This run uses the ASAP7 PDK with modified .lib files. The gates' delay, capacitance and power values were changed, so the results differ from those of the original ASAP7. The other PDK files (.lef, .gds, wire RC) are unchanged.

**config.mk**
```make
export PLATFORM = asap7
export DESIGN_NAME = clock_gate_control
export DESIGN_NICKNAME = d
export VERILOG_FILES = /design/src/rtl/clock_gate_pkg.sv /design/src/rtl/clock_gate_timer.sv /design/src/rtl/clock_gate_control.sv
export SDC_FILE = /design/constraint.sdc
export NUM_CORES = 1
export LEC_CHECK = 0
export BUFFER_PORTS_ARGS = -buffer_cell BUFx2_ASAP7_75t_R
export CORE_UTILIZATION = 50
export CORNER = WC
export CTS_CLUSTER_SIZE = 40
export DETAILED_ROUTE_END_ITERATION = 6
export PLACE_DENSITY = 0.69
export SKIP_CTS_REPAIR_TIMING = 1
export SYNTH_ARGS = -nofsm -noshare
export SYNTH_HDL_FRONTEND = slang
export SYNTH_SLANG_ARGS = --single-unit
export WC_NLDM_LIB_FILES = /design/modified/asap7sc7p5t_AO_RVT_SS_nldm_211120.lib /design/modified/asap7sc7p5t_INVBUF_RVT_SS_nldm_220122.lib /design/modified/asap7sc7p5t_OA_RVT_SS_nldm_211120.lib /design/modified/asap7sc7p5t_SIMPLE_RVT_SS_nldm_211120.lib /design/modified/asap7sc7p5t_SEQ_RVT_SS_nldm_220123.lib
```
**constraint.sdc**
```tcl
# times in ps, capacitances in fF
create_clock -name CLK_IN -period 730 [get_ports CLK_IN]
set_clock_uncertainty 20 [all_clocks]
set_input_delay 73 -clock CLK_IN [delete_from_list [all_inputs] [get_ports CLK_IN]]
set_output_delay 73 -clock CLK_IN [all_outputs]
set_load 1 [all_outputs]
```
**src/rtl/clock_gate_pkg.sv**
```systemverilog
// +----------------------------------------------------------------------------+
// | clock_gate_pkg                                                              |
// | Shared state encodings and parameter-legality helpers for clock gating.     |
// | Revision: 1.0                                                               |
// +----------------------------------------------------------------------------+
`default_nettype none

package clock_gate_pkg;

  localparam int c_state_w = 3;

  typedef logic [c_state_w-1:0] cg_state_t;

  localparam cg_state_t c_st_off  = 3'd0;
  localparam cg_state_t c_st_wake = 3'd1;
  localparam cg_state_t c_st_on   = 3'd2;
  localparam cg_state_t c_st_hold = 3'd3;
  localparam cg_state_t c_st_stop = 3'd4;

  function automatic int cg_max3(input int a, input int b, input int c);
    int m;
    m = (a > b) ? a : b;
    return (m > c) ? m : c;
  endfunction

  // True when an unsigned field of the given width can represent value.
  function automatic bit cg_cnt_fits(input int width, input int value);
    if (width >= 31) return 1'b1;
    return value < (1 << width);
  endfunction

endpackage

`default_nettype wire

```
**src/rtl/clock_gate_timer.sv**
```systemverilog
// +----------------------------------------------------------------------------+
// | clock_gate_timer                                                            |
// | Loadable down-counter that holds at zero and flags when it is there.        |
// | Revision: 1.0                                                               |
// +----------------------------------------------------------------------------+
`default_nettype none

module clock_gate_timer #(
  parameter int CNT_WIDTH = 8
) (
  input  logic                 clk,
  input  logic                 rst_n,
  input  logic                 load,
  input  logic [CNT_WIDTH-1:0] load_value,
  input  logic                 dec,
  output logic                 zero
);

  logic [CNT_WIDTH-1:0] r_count;

  always_ff @(posedge clk or negedge rst_n) begin
    if (!rst_n) begin
      r_count <= '0;
    end else if (load) begin
      r_count <= load_value;
    end else if (dec && (r_count != '0)) begin
      r_count <= r_count - CNT_WIDTH'(1);
    end
  end

  assign zero = (r_count == '0);

endmodule

`default_nettype wire

```
**src/rtl/clock_gate_control.sv**
```systemverilog
// +----------------------------------------------------------------------------+
// | clock_gate_control                                                          |
// | Wake/hold/drain FSM producing the gate ENABLE and a CLK_READY handshake.    |
// | Optional macro CLOCK_GATE_FORCE_ON_EN adds a FORCE_ON input.                |
// | Revision: 1.0                                                               |
// +----------------------------------------------------------------------------+
`default_nettype none

module clock_gate_control
  import clock_gate_pkg::*;
#(
  parameter int WAKE_CYCLES  = 2,
  parameter int IDLE_CYCLES  = 16,
  parameter int STOP_CYCLES  = 1,
  parameter int CNT_WIDTH    = 8,
  parameter int ON_CNT_WIDTH = 16
) (
  input  logic                    CLK_IN,
  input  logic                    RESET_N,
  input  logic                    WAKE_REQ,
  input  logic                    BUSY,
`ifdef CLOCK_GATE_FORCE_ON_EN
  input  logic                    FORCE_ON,
`endif
  output logic                    GATE_ENABLE,
  output logic                    CLK_READY,
  output logic [c_state_w-1:0]    STATE,
  output logic [ON_CNT_WIDTH-1:0] ON_COUNT,
  output logic                    PROTOCOL_ERR
);

  if ((WAKE_CYCLES < 1) || (IDLE_CYCLES < 1) || (STOP_CYCLES < 1)) begin : g_bad_cycles
    $error("clock_gate_control: WAKE/IDLE/STOP_CYCLES must all be >= 1");
  end

  if (!cg_cnt_fits(CNT_WIDTH, cg_max3(WAKE_CYCLES, IDLE_CYCLES, STOP_CYCLES) - 1)) begin : g_bad_cnt_width
    $error("clock_gate_control: CNT_WIDTH too small for the largest timer load");
  end

  localparam logic [CNT_WIDTH-1:0] c_wake_load = CNT_WIDTH'(WAKE_CYCLES - 1);
  localparam logic [CNT_WIDTH-1:0] c_idle_load = CNT_WIDTH'(IDLE_CYCLES - 1);
  localparam logic [CNT_WIDTH-1:0] c_stop_load = CNT_WIDTH'(STOP_CYCLES - 1);

  cg_state_t             r_state;
  cg_state_t             w_state_nxt;
  logic                  w_wake_req;
  logic                  w_tmr_load;
  logic [CNT_WIDTH-1:0]  w_tmr_value;
  logic                  w_tmr_dec;
  logic                  w_tmr_zero;
  logic                  w_illegal;
  logic                  r_err;
  logic [ON_CNT_WIDTH-1:0] r_on_count;

`ifdef CLOCK_GATE_FORCE_ON_EN
  assign w_wake_req = WAKE_REQ | FORCE_ON;
`else
  assign w_wake_req = WAKE_REQ;
`endif

  clock_gate_timer #(
    .CNT_WIDTH (CNT_WIDTH)
  ) u_timer (
    .clk        (CLK_IN),
    .rst_n      (RESET_N),
    .load       (w_tmr_load),
    .load_value (w_tmr_value),
    .dec        (w_tmr_dec),
    .zero       (w_tmr_zero)
  );

  always_ff @(posedge CLK_IN or negedge RESET_N) begin
    if (!RESET_N) r_state <= c_st_off;
    else          r_state <= w_state_nxt;
  end

  always_comb begin
    w_state_nxt = r_state;
    w_tmr_load  = 1'b0;
    w_tmr_value = '0;
    w_tmr_dec   = 1'b0;
    w_illegal   = 1'b0;
    case (r_state)
      c_st_off: begin
        if (w_wake_req) begin
          w_state_nxt = c_st_wake;
          w_tmr_load  = 1'b1;
          w_tmr_value = c_wake_load;
        end
      end
      c_st_wake: begin
        if (w_tmr_zero) w_state_nxt = c_st_on;
        else            w_tmr_dec   = 1'b1;
      end
      c_st_on: begin
        if (!w_wake_req && !BUSY) begin
          w_state_nxt = c_st_hold;
          w_tmr_load  = 1'b1;
          w_tmr_value = c_idle_load;
        end
      end
      c_st_hold: begin
        // Renewed activity wins over an expiring holdoff on the same edge.
        if (w_wake_req || BUSY) begin
          w_state_nxt = c_st_on;
        end else if (w_tmr_zero) begin
          w_state_nxt = c_st_stop;
          w_tmr_load  = 1'b1;
          w_tmr_value = c_stop_load;
        end else begin
          w_tmr_dec = 1'b1;
        end
      end
      c_st_stop: begin
        if (w_tmr_zero) begin
          if (w_wake_req) begin
            w_state_nxt = c_st_wake;
            w_tmr_load  = 1'b1;
            w_tmr_value = c_wake_load;
          end else begin
            w_state_nxt = c_st_off;
          end
        end else begin
          w_tmr_dec = 1'b1;
        end
      end
      default: begin
        w_state_nxt = c_st_off;
        w_illegal   = 1'b1;
      end
    endcase
  end

  always_comb begin
    GATE_ENABLE = 1'b0;
    CLK_READY   = 1'b0;
    case (r_state)
      c_st_wake, c_st_stop: GATE_ENABLE = 1'b1;
      c_st_on, c_st_hold: begin
        GATE_ENABLE = 1'b1;
        CLK_READY   = 1'b1;
      end
      default: ;
    endcase
  end

  // Busy activity while the domain is (being) stopped means a client misbehaved.
  always_ff @(posedge CLK_IN or negedge RESET_N) begin
    if (!RESET_N) begin
      r_err <= 1'b0;
    end else if (w_illegal || (BUSY && ((r_state == c_st_off) || (r_state == c_st_stop)))) begin
      r_err <= 1'b1;
    end
  end

  always_ff @(posedge CLK_IN or negedge RESET_N) begin
    if (!RESET_N) begin
      r_on_count <= '0;
    end else if (GATE_ENABLE && (r_on_count != '1)) begin
      r_on_count <= r_on_count + ON_CNT_WIDTH'(1);
    end
  end

  assign STATE        = r_state;
  assign ON_COUNT     = r_on_count;
  assign PROTOCOL_ERR = r_err;

endmodule

`default_nettype wire
```
**asap7_excerpts/config.mk**
```make
# From asap7/config.mk (excerpt)
# The design's config.mk overrides what is set with ?=.
export DONT_USE_CELLS          = *x1p*_ASAP7* *xp*_ASAP7*
export DONT_USE_CELLS          += SDF* ICG*
export MIN_ROUTING_LAYER       ?= M2
export MIN_CLK_ROUTING_LAYER   ?= M4
export MAX_ROUTING_LAYER       ?= M7
```
**asap7_excerpts/tech.lef**
```lef
# From asap7/lef/asap7_tech_1x_201209.lef (excerpt)
LAYER M2
  TYPE ROUTING ;
  DIRECTION HORIZONTAL ;
  WIDTH 0.018 ;
  PITCH 0.045 0.036 ;
END M2
LAYER M3
  TYPE ROUTING ;
  DIRECTION VERTICAL ;
  PITCH 0.036 ;
  WIDTH 0.018 ;
END M3
LAYER M4
  TYPE ROUTING ;
  DIRECTION HORIZONTAL ;
  PITCH 0.048 ;
  WIDTH 0.024 ;
END M4
LAYER M5
  TYPE ROUTING ;
  DIRECTION VERTICAL ;
  PITCH 0.048 ;
  WIDTH 0.024 ;
END M5
LAYER M6
  TYPE ROUTING ;
  DIRECTION HORIZONTAL ;
  PITCH 0.064 ;
  WIDTH 0.032 ;
END M6
LAYER M7
  TYPE ROUTING ;
  DIRECTION VERTICAL ;
  PITCH 0.064 ;
  WIDTH 0.032 ;
  TYPE ROUTING ;
  DIRECTION VERTICAL ;
END M7
# From asap7/lef/asap7sc7p5t_28_R_1x_220121a.lef (excerpt)
SITE asap7sc7p5t
  CLASS CORE ;
  SIZE 0.054 BY 0.270 ;
END asap7sc7p5t
```
**asap7_excerpts/setRC.tcl**
```tcl
# From asap7/setRC.tcl (excerpt)
# kohm/um and fF/um, for estimates until the routed wires are extracted.
set_layer_rc -layer M2 -resistance 4.62311E-02 -capacitance 1.84542E-01
set_layer_rc -layer M3 -resistance 3.63251E-02 -capacitance 1.53955E-01
set_layer_rc -layer M4 -resistance 2.03083E-02 -capacitance 1.89434E-01
set_layer_rc -layer M5 -resistance 1.93005E-02 -capacitance 1.71593E-01
set_layer_rc -layer M6 -resistance 1.18619E-02 -capacitance 1.76146E-01
set_layer_rc -layer M7 -resistance 1.25311E-02 -capacitance 1.47030E-01
set_wire_rc -signal -resistance 3.23151E-02 -capacitance 1.73323E-01
set_wire_rc -clock -resistance 5.13971E-02 -capacitance 1.44549E-01
```
**asap7_excerpts/modified/cells.lib**
```liberty
/* modified .lib: these are not the original PDK's values */
/* Excerpt of the modified library that the flow read. Cells: for some kinds of gate, the type with
   the most instances after synthesis of run 1. It also covers part of the worst setup path after
   synthesis of run 1. Some of that path's arcs have their delay table, with only the index points
   near the path's slews and loads. Of an arc's conditions, only those that set its delay on the
   path are kept. The other tables are samples, cut to their first index points. Units and nominal
   conditions, the same in each file, are given once. Other cells, attributes and tables are
   omitted. */
/* /design/modified/asap7sc7p5t_AO_RVT_SS_nldm_211120.lib (modified) */
library (asap7sc7p5t_AO_RVT_SS_nldm_211120) {
  delay_model : table_lookup;
  capacitive_load_unit (1,ff);
  leakage_power_unit : "1pW";
  time_unit : "1ps";
  voltage_unit : "1V";
  nom_voltage : 0.63;
  lu_table_template (delay_template_7x7_x1) {
    variable_1 : input_net_transition;
    variable_2 : total_output_net_capacitance;
  }
  cell (AO21x1_ASAP7_75t_R) {
    area : 0.08748;
    leakage_power () {
      value : 718.006;
    }
    pin (Y) {
      direction : output;
      function : "(A1 * A2) + (B)";
      timing () {
        related_pin : "A1";
        timing_sense : positive_unate;
        timing_type : combinational;
        cell_rise (delay_template_7x7_x1) {
          index_1 ("5, 10");
          index_2 ("0.72, 1.44");
          values ( \
            "21.5868, 26.1803", \
            "22.6914, 27.2877" \
          );
        }
      }
    }
    pin (A1) {
      direction : input;
      capacitance : 0.473346;
    }
    pin (A2) {
      direction : input;
      capacitance : 0.485992;
    }
    pin (B) {
      direction : input;
      capacitance : 0.48681;
    }
  }
}
/* /design/modified/asap7sc7p5t_INVBUF_RVT_SS_nldm_220122.lib (modified) */
library (asap7sc7p5t_INVBUF_RVT_SS_nldm_211120) {
  lu_table_template (delay_template_7x7_x1) {
    variable_1 : input_net_transition;
    variable_2 : total_output_net_capacitance;
  }
  power_lut_template (power_template_7x7_x1) {
    variable_1 : input_transition_time;
    variable_2 : total_output_net_capacitance;
  }
  cell (BUFx2_ASAP7_75t_R) {
    area : 0.0729;
    leakage_power () {
      value : 1263.55;
    }
    pin (Y) {
      direction : output;
      function : "A";
      timing () {
        related_pin : "A";
        timing_sense : positive_unate;
        timing_type : combinational;
        cell_rise (delay_template_7x7_x1) {
          index_1 ("5, 10, 20");
          index_2 ("1.44, 2.88, 5.76");
          values ( \
            "17.8172, 21.6845, 28.7367", \
            "19.2021, 23.0867, 30.0664", \
            "21.8248, 25.6744, 32.7331" \
          );
        }
      }
    }
    pin (A) {
      direction : input;
      capacitance : 0.37481;
    }
  }
  cell (INVx1_ASAP7_75t_R) {
    area : 0.04374;
    leakage_power () {
      value : 445.51;
    }
    pin (Y) {
      direction : output;
      function : "!A";
      timing () {
        related_pin : "A";
        timing_sense : negative_unate;
        timing_type : combinational;
        cell_rise (delay_template_7x7_x1) {
          index_1 ("5, 10, 20");
          index_2 ("0.72, 1.44");
          values ( \
            "10.5322, 15.5007", \
            "12.4078, 17.4106", \
            "16.1226, 21.2305" \
          );
        }
      }
      internal_power () {
        related_pin : "A";
        rise_power (power_template_7x7_x1) {
          index_1 ("5, 10");
          index_2 ("0.72, 1.44, 2.88");
          values ( \
            "0.0872493, 0.0885962, 0.0895537", \
            "0.0847552, 0.086675, 0.0878037" \
          );
        }
      }
    }
    pin (A) {
      direction : input;
      capacitance : 0.44565;
    }
  }
}
/* /design/modified/asap7sc7p5t_OA_RVT_SS_nldm_211120.lib (modified) */
library (asap7sc7p5t_OA_RVT_SS_nldm_211120) {
  lu_table_template (delay_template_7x7_x1) {
    variable_1 : input_net_transition;
    variable_2 : total_output_net_capacitance;
  }
  cell (OA21x2_ASAP7_75t_R) {
    area : 0.10206;
    leakage_power () {
      value : 1971.59;
    }
    pin (Y) {
      direction : output;
      function : "(A1 * B) + (A2 * B)";
      timing () {
        related_pin : "A1";
        timing_sense : positive_unate;
        timing_type : combinational;
        cell_rise (delay_template_7x7_x1) {
          index_1 ("5, 10");
          index_2 ("1.44, 2.88");
          values ( \
            "30.8012, 36.7195", \
            "32.363, 38.2894" \
          );
        }
      }
    }
    pin (A1) {
      direction : input;
      capacitance : 0.395014;
    }
    pin (A2) {
      direction : input;
      capacitance : 0.418051;
    }
    pin (B) {
      direction : input;
      capacitance : 0.409338;
    }
  }
}
/* /design/modified/asap7sc7p5t_SIMPLE_RVT_SS_nldm_211120.lib (modified) */
library (asap7sc7p5t_SIMPLE_RVT_SS_nldm_211120) {
  lu_table_template (delay_template_7x7_x1) {
    variable_1 : input_net_transition;
    variable_2 : total_output_net_capacitance;
  }
  power_lut_template (power_template_7x7_x1) {
    variable_1 : input_transition_time;
    variable_2 : total_output_net_capacitance;
  }
  cell (AND2x2_ASAP7_75t_R) {
    area : 0.08748;
    leakage_power () {
      value : 1671.26;
    }
    pin (Y) {
      direction : output;
      function : "(A * B)";
      timing () {
        related_pin : "A";
        timing_sense : positive_unate;
        timing_type : combinational;
        cell_rise (delay_template_7x7_x1) {
          index_1 ("5, 10, 20");
          index_2 ("1.44, 2.88");
          values ( \
            "30.0315, 36.0531", \
            "31.5449, 37.5635", \
            "34.325, 40.3249" \
          );
        }
      }
    }
    pin (A) {
      direction : input;
      capacitance : 0.366947;
    }
    pin (B) {
      direction : input;
      capacitance : 0.402118;
    }
  }
  cell (NAND2x1_ASAP7_75t_R) {
    area : 0.08748;
    leakage_power () {
      value : 387.562;
    }
    pin (Y) {
      direction : output;
      function : "(!A) + (!B)";
      timing () {
        related_pin : "A";
        timing_sense : negative_unate;
        timing_type : combinational;
        cell_rise (delay_template_7x7_x1) {
          index_1 ("5, 10, 20");
          index_2 ("0.72, 1.44");
          values ( \
            "14.4924, 19.0877", \
            "16.0842, 20.719", \
            "19.5093, 24.116" \
          );
        }
      }
    }
    pin (A) {
      direction : input;
      capacitance : 0.795413;
    }
    pin (B) {
      direction : input;
      capacitance : 0.795022;
    }
  }
  cell (NOR2x1_ASAP7_75t_R) {
    area : 0.08748;
    leakage_power () {
      value : 1068.5;
    }
    pin (Y) {
      direction : output;
      function : "(!A * !B)";
      timing () {
        related_pin : "A";
        timing_sense : negative_unate;
        timing_type : combinational;
        cell_rise (delay_template_7x7_x1) {
          index_1 ("5, 10");
          index_2 ("0.72, 1.44, 2.88");
          values ( \
            "12.5502, 16.7353, 25.0142", \
            "14.0191, 18.2353, 26.5481" \
          );
        }
      }
    }
    pin (A) {
      direction : input;
      capacitance : 0.940205;
    }
    pin (B) {
      direction : input;
      capacitance : 0.955654;
    }
  }
  cell (OR4x1_ASAP7_75t_R) {
    area : 0.10206;
    leakage_power () {
      value : 547.464;
    }
    pin (Y) {
      direction : output;
      function : "(A) + (B) + (C) + (D)";
      timing () {
        related_pin : "C";
        timing_sense : positive_unate;
        timing_type : combinational;
        cell_fall (delay_template_7x7_x1) {
          index_1 ("20, 40, 80");
          index_2 ("1.44, 2.88");
          values ( \
            "70.2082, 81.1146", \
            "73.9366, 84.8559", \
            "80.9676, 91.9493" \
          );
        }
      }
    }
    pin (A) {
      direction : input;
      capacitance : 0.537368;
    }
    pin (B) {
      direction : input;
      capacitance : 0.494584;
    }
    pin (C) {
      direction : input;
      capacitance : 0.490677;
    }
    pin (D) {
      direction : input;
      capacitance : 0.509198;
    }
  }
  cell (OR5x1_ASAP7_75t_R) {
    area : 0.11664;
    pin (Y) {
      direction : output;
      function : "(A) + (B) + (C) + (D) + (E)";
      timing () {
        related_pin : "B";
        timing_sense : positive_unate;
        timing_type : combinational;
        cell_fall (delay_template_7x7_x1) {
          index_1 ("40, 80");
          index_2 ("0.72, 1.44, 2.88");
          values ( \
            "75.333, 82.9826, 95.0368", \
            "83.9179, 91.5798, 103.7" \
          );
        }
      }
      timing () {
        related_pin : "E";
        timing_sense : positive_unate;
        timing_type : combinational;
        cell_fall (delay_template_7x7_x1) {
          index_1 ("20, 40, 80, 160");
          index_2 ("1.44, 2.88");
          values ( \
            "87.2583, 99.3286", \
            "90.5842, 102.687", \
            "96.1454, 108.198", \
            "103.159, 115.644" \
          );
        }
      }
    }
    pin (A) {
      direction : input;
      capacitance : 0.468566;
    }
    pin (B) {
      direction : input;
      capacitance : 0.421697;
    }
    pin (C) {
      direction : input;
      capacitance : 0.420198;
    }
    pin (D) {
      direction : input;
      capacitance : 0.42144;
    }
    pin (E) {
      direction : input;
      capacitance : 0.45752;
    }
  }
  cell (TIEHIx1_ASAP7_75t_R) {
    area : 0.04374;
    leakage_power () {
      value : 0.428838;
    }
    pin (H) {
      direction : output;
      function : "1";
    }
  }
  cell (XNOR2x1_ASAP7_75t_R) {
    area : 0.17496;
    pin (Y) {
      direction : output;
      function : "(A * B) + (!A * !B)";
      timing () {
        related_pin : "B";
        timing_sense : negative_unate;
        timing_type : combinational;
        when : "!A";
        cell_rise (delay_template_7x7_x1) {
          index_1 ("20, 40");
          index_2 ("0.72, 1.44, 2.88");
          values ( \
            "13.9603, 17.5033, 24.473", \
            "17.0108, 21.0947, 28.2359" \
          );
        }
      }
    }
    pin (A) {
      direction : input;
      capacitance : 1.03089;
    }
    pin (B) {
      direction : input;
      capacitance : 1.03742;
    }
  }
  cell (XNOR2x2_ASAP7_75t_R) {
    area : 0.16038;
    leakage_power () {
      value : 1377.58;
    }
    pin (Y) {
      direction : output;
      function : "(A * B) + (!A * !B)";
      internal_power () {
        related_pin : "B";
        when : "!A";
        rise_power (power_template_7x7_x1) {
          index_1 ("5, 10");
          index_2 ("1.44, 2.88");
          values ( \
            "0.394724, 0.400355", \
            "0.391112, 0.396625" \
          );
        }
      }
    }
    pin (A) {
      direction : input;
      capacitance : 0.667621;
    }
    pin (B) {
      direction : input;
      capacitance : 0.635505;
    }
  }
}
/* /design/modified/asap7sc7p5t_SEQ_RVT_SS_nldm_220123.lib (modified) */
library (asap7sc7p5t_SEQ_RVT_SS_nldm_220123) {
  lu_table_template (delay_template_7x7) {
    variable_1 : input_net_transition;
    variable_2 : total_output_net_capacitance;
  }
  power_lut_template (passive_power_template_7x1) {
    variable_1 : input_transition_time;
  }
  cell (DFFASRHQNx1_ASAP7_75t_R) {
    area : 0.37908;
    leakage_power () {
      value : 3243.56;
    }
    pin (QN) {
      direction : output;
      function : "IQN";
      timing () {
        related_pin : "CLK";
        timing_sense : non_unate;
        timing_type : rising_edge;
        cell_fall (delay_template_7x7) {
          index_1 ("5, 10, 20");
          index_2 ("1.44, 2.88, 5.76");
          values ( \
            "88.8014, 102.855, 123.2", \
            "90.6361, 104.692, 125.023", \
            "94.2774, 108.339, 128.678" \
          );
        }
      }
    }
    pin (CLK) {
      direction : input;
      capacitance : 0.325487;
      internal_power () {
        when : "(!D * !RESETN * !SETN * !QN)";
        rise_power (passive_power_template_7x1) {
          index_1 ("5, 10");
          values ( \
            "0.17406, 0.172771" \
          );
        }
      }
    }
    pin (D) {
      direction : input;
      capacitance : 0.395858;
    }
    pin (RESETN) {
      direction : input;
      capacitance : 0.528019;
    }
    pin (SETN) {
      direction : input;
      capacitance : 0.769807;
    }
    ff (IQN,IQNN) {
      clear : "!SETN";
      clocked_on : "CLK";
      next_state : "!D";
      preset : "!RESETN";
    }
  }
}
```
The following results are with the modified .lib, not the original.
Yosys cells after proc, flatten, opt, wreduce, memory -nomap -nowiden --
Cells that the tools add are included. Widths: inputs -> output; s select.
Word-level totals: input bits 4, bits in latches 0, register bits after elaboration 28, output and inout bits 22, word-level logic and storage cells 60, memories 0, bits in writable memories 0, memory bits (read-only) 0
Operators by class: bitwise logic cells 0, multiply operators 0, reduce and logical (&&, ||, !) cells 18, divide/modulo/power cells 0, multiplexer cells 26, shift-type cells 0, eq/ne operators 10, add/sub/neg operators 2, magnitude comparators 0
Operator list (number):
- $mux 3 | 6
- $add 16x1->16 const B | 1
- $mux 8 | 2
- $ne 16x16->1 const B | 1
- $pmux 3 s5 | 1
- $mux 1 | 13
- $pmux 4 s3 | 1
- $logic_not 8->1 | 1
- $reduce_bool 8->1 | 1
- $sub 8x1->8 const B | 1
- $eq 3x2->1 const B | 2
- $reduce_and 5->1 | 1
- $reduce_or 5->1 | 1
- $logic_and 1x1->1 | 4
- $mux 4 | 1
- $ne 2x1->1 const B | 2
- $ne 2x2->1 const B | 2
- $pmux 1 s4 | 1
- $reduce_or 2->1 | 2
- $reduce_or 4->1 | 1
- $eq 3x1->1 const B | 1
- $eq 3x3->1 const B | 1
- $logic_not 3->1 | 1
- $logic_or 1x1->1 | 3
- other kinds (4) | 5

Logic depth before layout (Yosys ltp) --
Gate-level depths: netlist of run 1.
depth after elaboration 7, depth in mapped cells 7, gate-level depth less buffers 6

By module --
A second synthesis of run 1 with hierarchy kept.
Second synthesis, totals: cell total of the unflattened synthesis 177, area total of the unflattened synthesis 25.150 sq um
By module, submodules not included:
- clock_gate_control | area an instance 16.898 sq um, seq. area each 7.582 sq um, instances 1, cells each 114
- clock_gate_timer | area an instance 8.252 sq um, seq. area each 3.033 sq um, instances 1, cells each 63

Worst setup path after synthesis of run 1 --
Ideal clock, no wire load.
kind register -> register, from reg r_on_count[1], in the netlist ON_COUNT[1], to reg r_on_count[12], in the netlist ON_COUNT[12], path buffers 0, period minus slack after synthesis 502.2 ps, path slack 227.8 ps, stages on the path, launching flop included 6, required time 675.1 ps, arrival time 447.3 ps, setup time 34.9 ps, cell sequence DFFASRHQNx1 OR5x1 OR5x1 OR4x1 OR3x1 XNOR2x1
Between the ends: word-level cells in the longest chain between the ends 2, elaborated cells between the ends (all ways) 3, those cells by class 1 x add/sub; 1 x eq/ne; 1 x reduce/logical
RTL lines:
- from (decl) | line clock_gate_control.sv:53 | logic [ON_CNT_WIDTH-1:0] r_on_count;
- from (signal assigned) | line clock_gate_control.sv:160 | r_on_count <= r_on_count + ON_CNT_WIDTH'(1);
- parallel branches: the longest is 2 deep, another holds $add 16x1->16
Several ways; the timed one is not identified. A chain may end at the register's enable or synchronous reset.

Worst setup path after layout of run 1 --
from reg r_on_count[0], in the netlist ON_COUNT[0], to reg r_on_count[12], in the netlist ON_COUNT[12]
The elaborated chain is that of the path after synthesis.

The excerpt's cells in the synthesized netlist of run 1 --
Cells by type:
- DFFASRHQNx1 | number 28, area 10.614 sq um
- INVx1 | number 28, area 1.225 sq um
- XNOR2x2 | number 12, area 1.925 sq um
- BUFx2 | number 12, area 0.875 sq um
- AND2x2 | number 10, area 0.875 sq um
- OR4x1 | number 9, area 0.919 sq um
- AO21x1 | number 8, area 0.700 sq um
- NAND2x1 | number 8, area 0.700 sq um
- OA21x2 | number 6, area 0.612 sq um
- NOR2x1 | number 5, area 0.437 sq um
- OR5x1 | number 4, area 0.467 sq um
- XNOR2x1 | number 2, area 0.350 sq um
- TIEHIx1 | number 1, area 0.044 sq um
- types not in the excerpt (17) | number 35, area 4.359 sq um
- total | number 168, area 24.101 sq um

Slew, load and delay along the worst setup path after synthesis of run 1 --
Ideal clock, no wire load.
Start of the path: kind register -> register, launch clock arrival 0.0 ps
Arcs:
- DFFASRHQNx1 | arc CLK -> QN, transitions rise -> fall, slew at the input 0.0 ps, load 2.28 fF, cell delay 95.2 ps, arrival at the output 95.2 ps
- OR5x1 | arc B -> Y, transitions fall -> fall, slew at the input 53.2 ps, load 2.74 fF, cell delay 96.7 ps, arrival at the output 191.9 ps
- OR5x1 | arc E -> Y, transitions fall -> fall, slew at the input 51.4 ps, load 2.62 fF, cell delay 102.1 ps, arrival at the output 294.0 ps
- OR4x1 | arc C -> Y, transitions fall -> fall, slew at the input 50.1 ps, load 2.43 fF, cell delay 83.2 ps, arrival at the output 377.2 ps
- OR3x1 | arc C -> Y, transitions fall -> fall, slew at the input 43.2 ps, load 1.04 fF, cell delay 57.1 ps, arrival at the output 434.3 ps
- XNOR2x1 | arc B -> Y, transitions fall -> rise, slew at the input 24.6 ps, load 0.40 fF, cell delay 13.0 ps, arrival at the output 447.3 ps
End of the path: arrival time 447.3 ps, required time 675.1 ps, path slack 227.8 ps

The following results are with the modified .lib, not the original.
==> summary.txt, run 1 <==
Outcome
  – Outcome: finished, final reports clean

Floorplanning
  – Starting density of the core: 0.517
  – Die Height: roughly 8.9 um
  – DIE AREA: 80.0 um^2
  – I/O pins: 26
  – Row cnt: 25
  – Die X: 8.94 um
  – Core box area: 46.7 um^2

Route
  – First drt pass iteration count: 2
  – DRC viols: 0
  – Vias per inst: ~6
  – WL final: 388 um
  – Starting DRC count in detailed routing: 27
  – DR WL/cell: about 1.5 um
  – M4 routed WL: ~33 um
  – Total number of vias: roughly 1600
  – Routed M2 length: approximately 140 um
  – DRT antenna net count: 0
  – DR WL M3: 206 um

Place
  – Post-DP HPWL: just over 300 um
  – Placer Congestion: 0.505
  – IO buf count: 25
  – DP Area: roughly 28 um^2
  – # placed instances: about 260

Clock tree
  – Max Root-Sink Buffers: 2
  – Clk sinks: 28
  – Clock latency on the worst-skew pair: approximately 50 ps
  – Clock buffer count from CTS: 3
  – CTS tree: built
  – Worst-path clk slew: 44 ps
  – Htree depth: 1
  – CTS root buffer: BUFx2

Synth
  – Top cells by area, synth: DFFASRHQNx1 (44%), XNOR2x2 (8.0%), INVx1 (5.1%)
  – Post-synthesis sequential area ratio: 0.440
  – Top post-synthesis cells by count: DFFASRHQNx1 (28), INVx1 (28), BUFx2 (12), XNOR2x2 (12), AND2x2 (10)
  – Syn_area_per_cell: ~0.14 um^2
  – Synthesis Warnings: 1
  – Yosys cell types: 30
  – Most common flop cell mapped by yosys: DFFASRHQNx1
  – Yosys top cell by area: DFFASRHQNx1
  – Synth Instances: between 150 and 200
  – Area share of the largest cell type after synthesis: 0.440
  – Register bit total from synthesis: 28
  – Asr flop ratio synth: 1.00
  – Post-synth design cell area: approximately 24 um^2

STA
  – Relative slew slack: 0.639
  – Sum Neg Setup Slack: 0 ps
  – Tmin final: between 500 and 600 ps
  – Setup violations, final: 0
  – Pins Over Slew Limit: 0
  – Max frequency: 1870 MHz
  – Unrepaired setup endpoints after global routing: no
  – Hold Vio Cnt, Final: 0
  – Least-Margin Pin Slew: approximately 120 ps
  – Final period util: 0.733
  – Smallest hold slack: between 10 and 15 ps

Finish
  – Core Util, Final: 0.599
  – Post-layout instance count excluding filler cells: about 260
  – Layout net count: roughly 220
  – Antenna fix cells: 0
  – Share of cells above drive strength 1: 0.297
  – Finished Cell Area: 28.0 um^2
  – Syn-to-layout area delta: 16.0%

Global route
  – Total gr overflow: 0
  – First-pass GRT wire length: ~650 um
  – Largest net degree at the start of global routing: 29
  – GRT Overall Usage: 0.0630
  – Vias in the first global route: ~1500

Pwr
  – Pwr Density: 4440 nW/um^2
  – Maximum vdd ir drop: between 0.9 and 1 mV
  – Pleak: around 170 nW

Worst setup path
  – Critical path fanouts, max: 6
  – Data required, critical path: around 730 ps
  – Critical path capture point type: flip-flop
  – CP Data Arrival Time: about 540 ps
  – Crit Path Category: flip-flop to flip-flop
  – Nature of the critical path startpoint: flip-flop

Hold path
  – Worst Hold Class: primary input to async pin

Flow run
  – Max_cap viols: 0
## worst max-delay path, stage by stage, from the launching register on
cell,delay [ps]
DFFASRHQNx1,122
OR5x1,100
OR5x1,107
OR4x1,87
OR3x1,58
XNOR2x1,14
## layer usage
layer / share of wire / track usage / vias to the layer above
M1: - / - / 614
M2: 0.35 / 0.130 / 865
M3: 0.53 / 0.136 / 76
M4: 0.085 / 0.0194 / 16
M5: 0.028 / 0.0203 / 0
M6: 0 / 0 / 0
M7: 0 / 0 / -
## state kept, by name, summed over array words and instances, names as in the netlist
name and count:
STATE 3, PROTOCOL_ERR 1, ON_COUNT 16, u_timer.r_count 8
## kinds of logic after synthesis
kind of cell	Yosys count	synth area share
XOR/XNOR	15	0.101
other	1	0.00181
buffers and inverters	41	0.0907
flip-flops	28	0.440
AO/OA/AOI/OAI	32	0.160
AND/OR/NAND/NOR	51	0.206
## cell type report
| type | count | area, um^2 |
|---|---|---|
| fill | 267 | 18.7 |
| multi-input combinational | 98 | 11.3 |
| sequential | 28 | 10.6 |
| timing repair buffer | 26 | 1.90 |
| tap | 50 | 1.46 |
| inverter | 28 | 1.22 |
| tie | 28 | 1.22 |
| clock buffer | 3 | 0.219 |
| clock inverter | 1 | 0.0729 |
## report_power, final
group	total, mW	switching (mW)	internal, mW	leakage [nW]
logic	0.0644	0.0303	0.0340	119
registers	0.0486	0.0125	0.0360	48.7
clock network	0.0112	0.00851	0.00268	2.56
total	0.124	0.0513	0.0727	170
## path summary, 6_finish.rpt
kind	from	to	slack, ps	depth (start not counted)
worst max register to register	ON_COUNT[0]$_DFFE_PN0P_	ON_COUNT[12]$_DFFE_PN0P_	195	5
worst min-delay path	RESET_N	ON_COUNT[3]$_DFFE_PN0P_	15	2
max in group asynchronous	RESET_N	ON_COUNT[11]$_DFFE_PN0P_	639	2
worst max-delay path	ON_COUNT[0]$_DFFE_PN0P_	ON_COUNT[12]$_DFFE_PN0P_	195	5
worst min register to register	u_timer.r_count[2]$_DFFE_PN0P_	u_timer.r_count[2]$_DFFE_PN0P_	73	1
min in group CLK_IN	WAKE_REQ	u_timer.r_count[2]$_DFFE_PN0P_	42	3
## per-stage QoR
stage,power [mW],worst slack (ps)
2_1_floorplan,0.104,228
3_3_place_gp,0.112,212
3_5_place_dp,0.114,203
4_1_cts,0.125,196
5_1_grt,0.130,178
6_report,0.124,195
## layout by cell type, fill, tap and decap left out
master	n
OA211x2	3
TIEHIx1	28
AOI211x1	3
AOI21x1	1
AND2x2	10
XNOR2x2	12
NAND2x1	8
OAI21x1	4
OR4x1	9
AO32x1	2
AO221x1	1
DFFASRHQNx1	28
INVx3	1
OA21x2	6
BUFx2	29
AND3x1	5
OR5x1	4
AND4x1	2
INVx1	28
AO31x2	1
AO21x1	8
OAI22x1	1
NOR3x1	1
NAND3x1	2
NOR2x1	5
XOR2x2	1
OR3x1	5
AOI221x1	1
AO22x1	1
XNOR2x1	2
(Power assumes the default switching activity.)
==> run 2: changes to the inputs <==
PLACE_DENSITY = 0.72   (was 0.69)
clock period = 450 ps   (was 730 ps; I/O delays follow)
The following results are with the modified .lib, not the original.
==> summary.txt, run 2 (synthesis gave the netlist of run 1 again) <==
Finish
  – Most common cell after layout, fill and taps aside: BUFx2 (unchanged)
  – Antenna fix cells: 0 (unchanged)
  – Share of cells above drive strength 1: 0.362 (was 0.297)
  – Filler instances: 228 (was 267)
  – Most frequent cells in the layout: BUFx2 (30), DFFASRHQNx1 (28), TIEHIx1 (28), INVx1 (28), BUFx6f (17) (was BUFx2 (29), DFFASRHQNx1 (28), TIEHIx1 (28), INVx1 (28), XNOR2x2 (12))
  – Max reg flops: 16 (unchanged)
  – Layout net count: 235 (was 217)
  – Post-layout instance count excluding filler cells: 279 (was 262)
  – Syn-to-layout area delta: 27.0% (was 16.0%)

Clock tree
  – Clock buffer count from CTS: 3 (unchanged)
  – Clk sinks: 28 (unchanged)
  – Clock latency on the worst-skew pair: 49 ps (was 50 ps)
  – CTS root buffer: BUFx2 (unchanged)
  – Htree depth: 1 (unchanged)
  – CTS tree: built (unchanged)
  – Max Root-Sink Buffers: 2 (unchanged)
  – Worst-path clk slew: 41 ps (was 44 ps)

STA
  – Max frequency: 2070 MHz (was 1870 MHz)
  – Relative slew slack: 0.654 (was 0.639)
  – Pins Over Slew Limit: 0 (unchanged)
  – Setup violations, final: 13 (was 0)
  – Hold Vio Cnt, Final: 0 (unchanged)
  – Worst Slack Setup Final: -33.1 ps (was 195 ps)
  – Smallest hold slack: 7.27 ps (was 15.0 ps)
  – Tmin final: 483 ps (was 535 ps)
  – Unrepaired setup endpoints after global routing: yes (was no)
  – Least-Margin Pin Slew: 111 ps (was 115 ps)
  – Final period util: 1.07 (was 0.733)

Pwr
  – Pwr Density: 7090 nW/um^2 (was 4440 nW/um^2)
  – Pleak: 217 nW (was 170 nW)
  – Maximum vdd ir drop: 1.60 mV (was 0.961 mV)

Place
  – Post-DP HPWL: 320 um (was 304 um)
  – # placed instances: 272 (was 257)
  – IO buf count: 25 (unchanged)
  – Placer Congestion: 0.511 (was 0.505)

Floorplanning
  – Die X: 8.94 um (unchanged)
  – Starting density of the core: 0.517 (unchanged)
  – DIE AREA: 80.0 um^2 (unchanged)
  – Core box area: 46.7 um^2 (unchanged)
  – I/O pins: 26 (unchanged)
  – Row cnt: 25 (unchanged)
  – Die Height: 8.94 um (unchanged)

Hold path
  – Worst Hold Class: primary input to async pin (unchanged)

Worst setup path
  – Reg-to-reg setup timing slack: -33 ps (was 195 ps)
  – Critical path capture point type: flip-flop (unchanged)
  – Nature of the critical path startpoint: flip-flop (unchanged)
  – Crit Path Category: flip-flop to flip-flop (unchanged)
  – CP Data Arrival Time: 486 ps (was 539 ps)
  – Critical path fanouts, max: 5 (was 6)
  – Reg2reg path depth: 6 (was 5)
  – Worst r2r src: ON_COUNT[1]$_DFFE_PN0P_ (was ON_COUNT[0]$_DFFE_PN0P_)
  – Data required, critical path: 453 ps (was 734 ps)
  – Worst r2r dst: ON_COUNT[12]$_DFFE_PN0P_ (unchanged)

Route
  – DR WL M3: 213 um (was 206 um)
  – Routed M2 length: 138 um (was 137 um)
  – M4 routed WL: 42 um (was 33 um)
  – Highest routed metal layer: M5 (unchanged)
  – WL final: 401 um (was 388 um)
  – Starting DRC count in detailed routing: 28 (was 27)
  – Total number of vias: 1680 (was 1571)
  – DRT antenna net count: 0 (unchanged)
  – DRC viols: 0 (unchanged)
  – Vias per inst: 6.02 (was 6.00)
  – DR WL/cell: 1.44 um (was 1.48 um)
  – First drt pass iteration count: 3 (was 2)

Outcome
  – Outcome: finished, violations left (was finished, final reports clean)
  – Failing checks: negative setup slack

Global route
  – Vias in the first global route: 1568 (was 1493)
  – Largest net degree at the start of global routing: 29 (unchanged)
  – First-pass GRT wire length: 685 um (was 650 um)
  – GRT Overall Usage: 0.0649 (was 0.0630)
  – Total gr overflow: 0 (unchanged)

Flow run
  – Max_cap viols: 0 (unchanged)
-- run 2: stage by stage --
step	total power, mW	util	TNS [ps]	worst slack, ps	area (um^2)
3_5_place_dp	0.201	0.638	-187	-44.2	29.8
6_report	0.217	0.656	-178	-33.1	30.6
5_1_grt	0.228	0.656	-272	-39.9	30.6
4_1_cts	0.217	0.643	-264	-48.6	30.0
2_1_floorplan	0.168	-	-88.4	-35.9	25.3
3_3_place_gp	0.198	0.638	-125	-36.2	29.8
-- run 2: worst max-delay path: stages, from the launching register on --
cell	delay [ps]
DFFASRHQNx1	101
OR5x1	84
BUFx6f	24
OR5x1	82
OR4x1	76
OR3x1	56
XNOR2x1	14
-- run 2: worst max path at each step --
stage                                       start                        to  slack (ps)  depth (start not counted)
final                     ON_COUNT[1]$_DFFE_PN0P_  ON_COUNT[12]$_DFFE_PN0P_         -33                          6
after global routing      ON_COUNT[1]$_DFFE_PN0P_  ON_COUNT[13]$_DFFE_PN0P_         -40                          6
after CTS                 ON_COUNT[3]$_DFFE_PN0P_  ON_COUNT[13]$_DFFE_PN0P_         -49                          5
after detailed placement  ON_COUNT[3]$_DFFE_PN0P_  ON_COUNT[13]$_DFFE_PN0P_         -44                          5
after global placement    ON_COUNT[3]$_DFFE_PN0P_  ON_COUNT[13]$_DFFE_PN0P_         -36                          5
after floorplan           ON_COUNT[0]$_DFFE_PN0P_  ON_COUNT[12]$_DFFE_PN0P_         -36                          6
-- run 2: area by class of cell --
| type | instances | area (um^2) | area share |
|---|---|---|---|
| Inverter | 28 | 1.22 | 0.0400 |
| Clock buffer | 3 | 0.219 | 0.00714 |
| Multi-Input combinational cell | 98 | 11.4 | 0.373 |
| Timing Repair Buffer | 44 | 4.45 | 0.145 |
| Tap cell | 50 | 1.46 | 0.0476 |
| Tie cell | 28 | 1.22 | 0.0400 |
| Sequential cell | 28 | 10.6 | 0.347 |
-- run 2: routing by layer --
metal,GRT usage,vias to the layer above
M1,-,650
M2,0.143,908
M3,0.140,108
M4,0.0184,14
M5,0.0132,0
M6,0,0
M7,0,-
-- run 2: power by group --
part | internal (mW) | leakage (nW) | switching (mW) | total, mW
logic | 0.0687 | 167 | 0.0607 | 0.130
registers | 0.0584 | 48.7 | 0.0126 | 0.0711
clock network | 0.00371 | 1.90 | 0.0128 | 0.0165
total | 0.131 | 217 | 0.0861 | 0.217
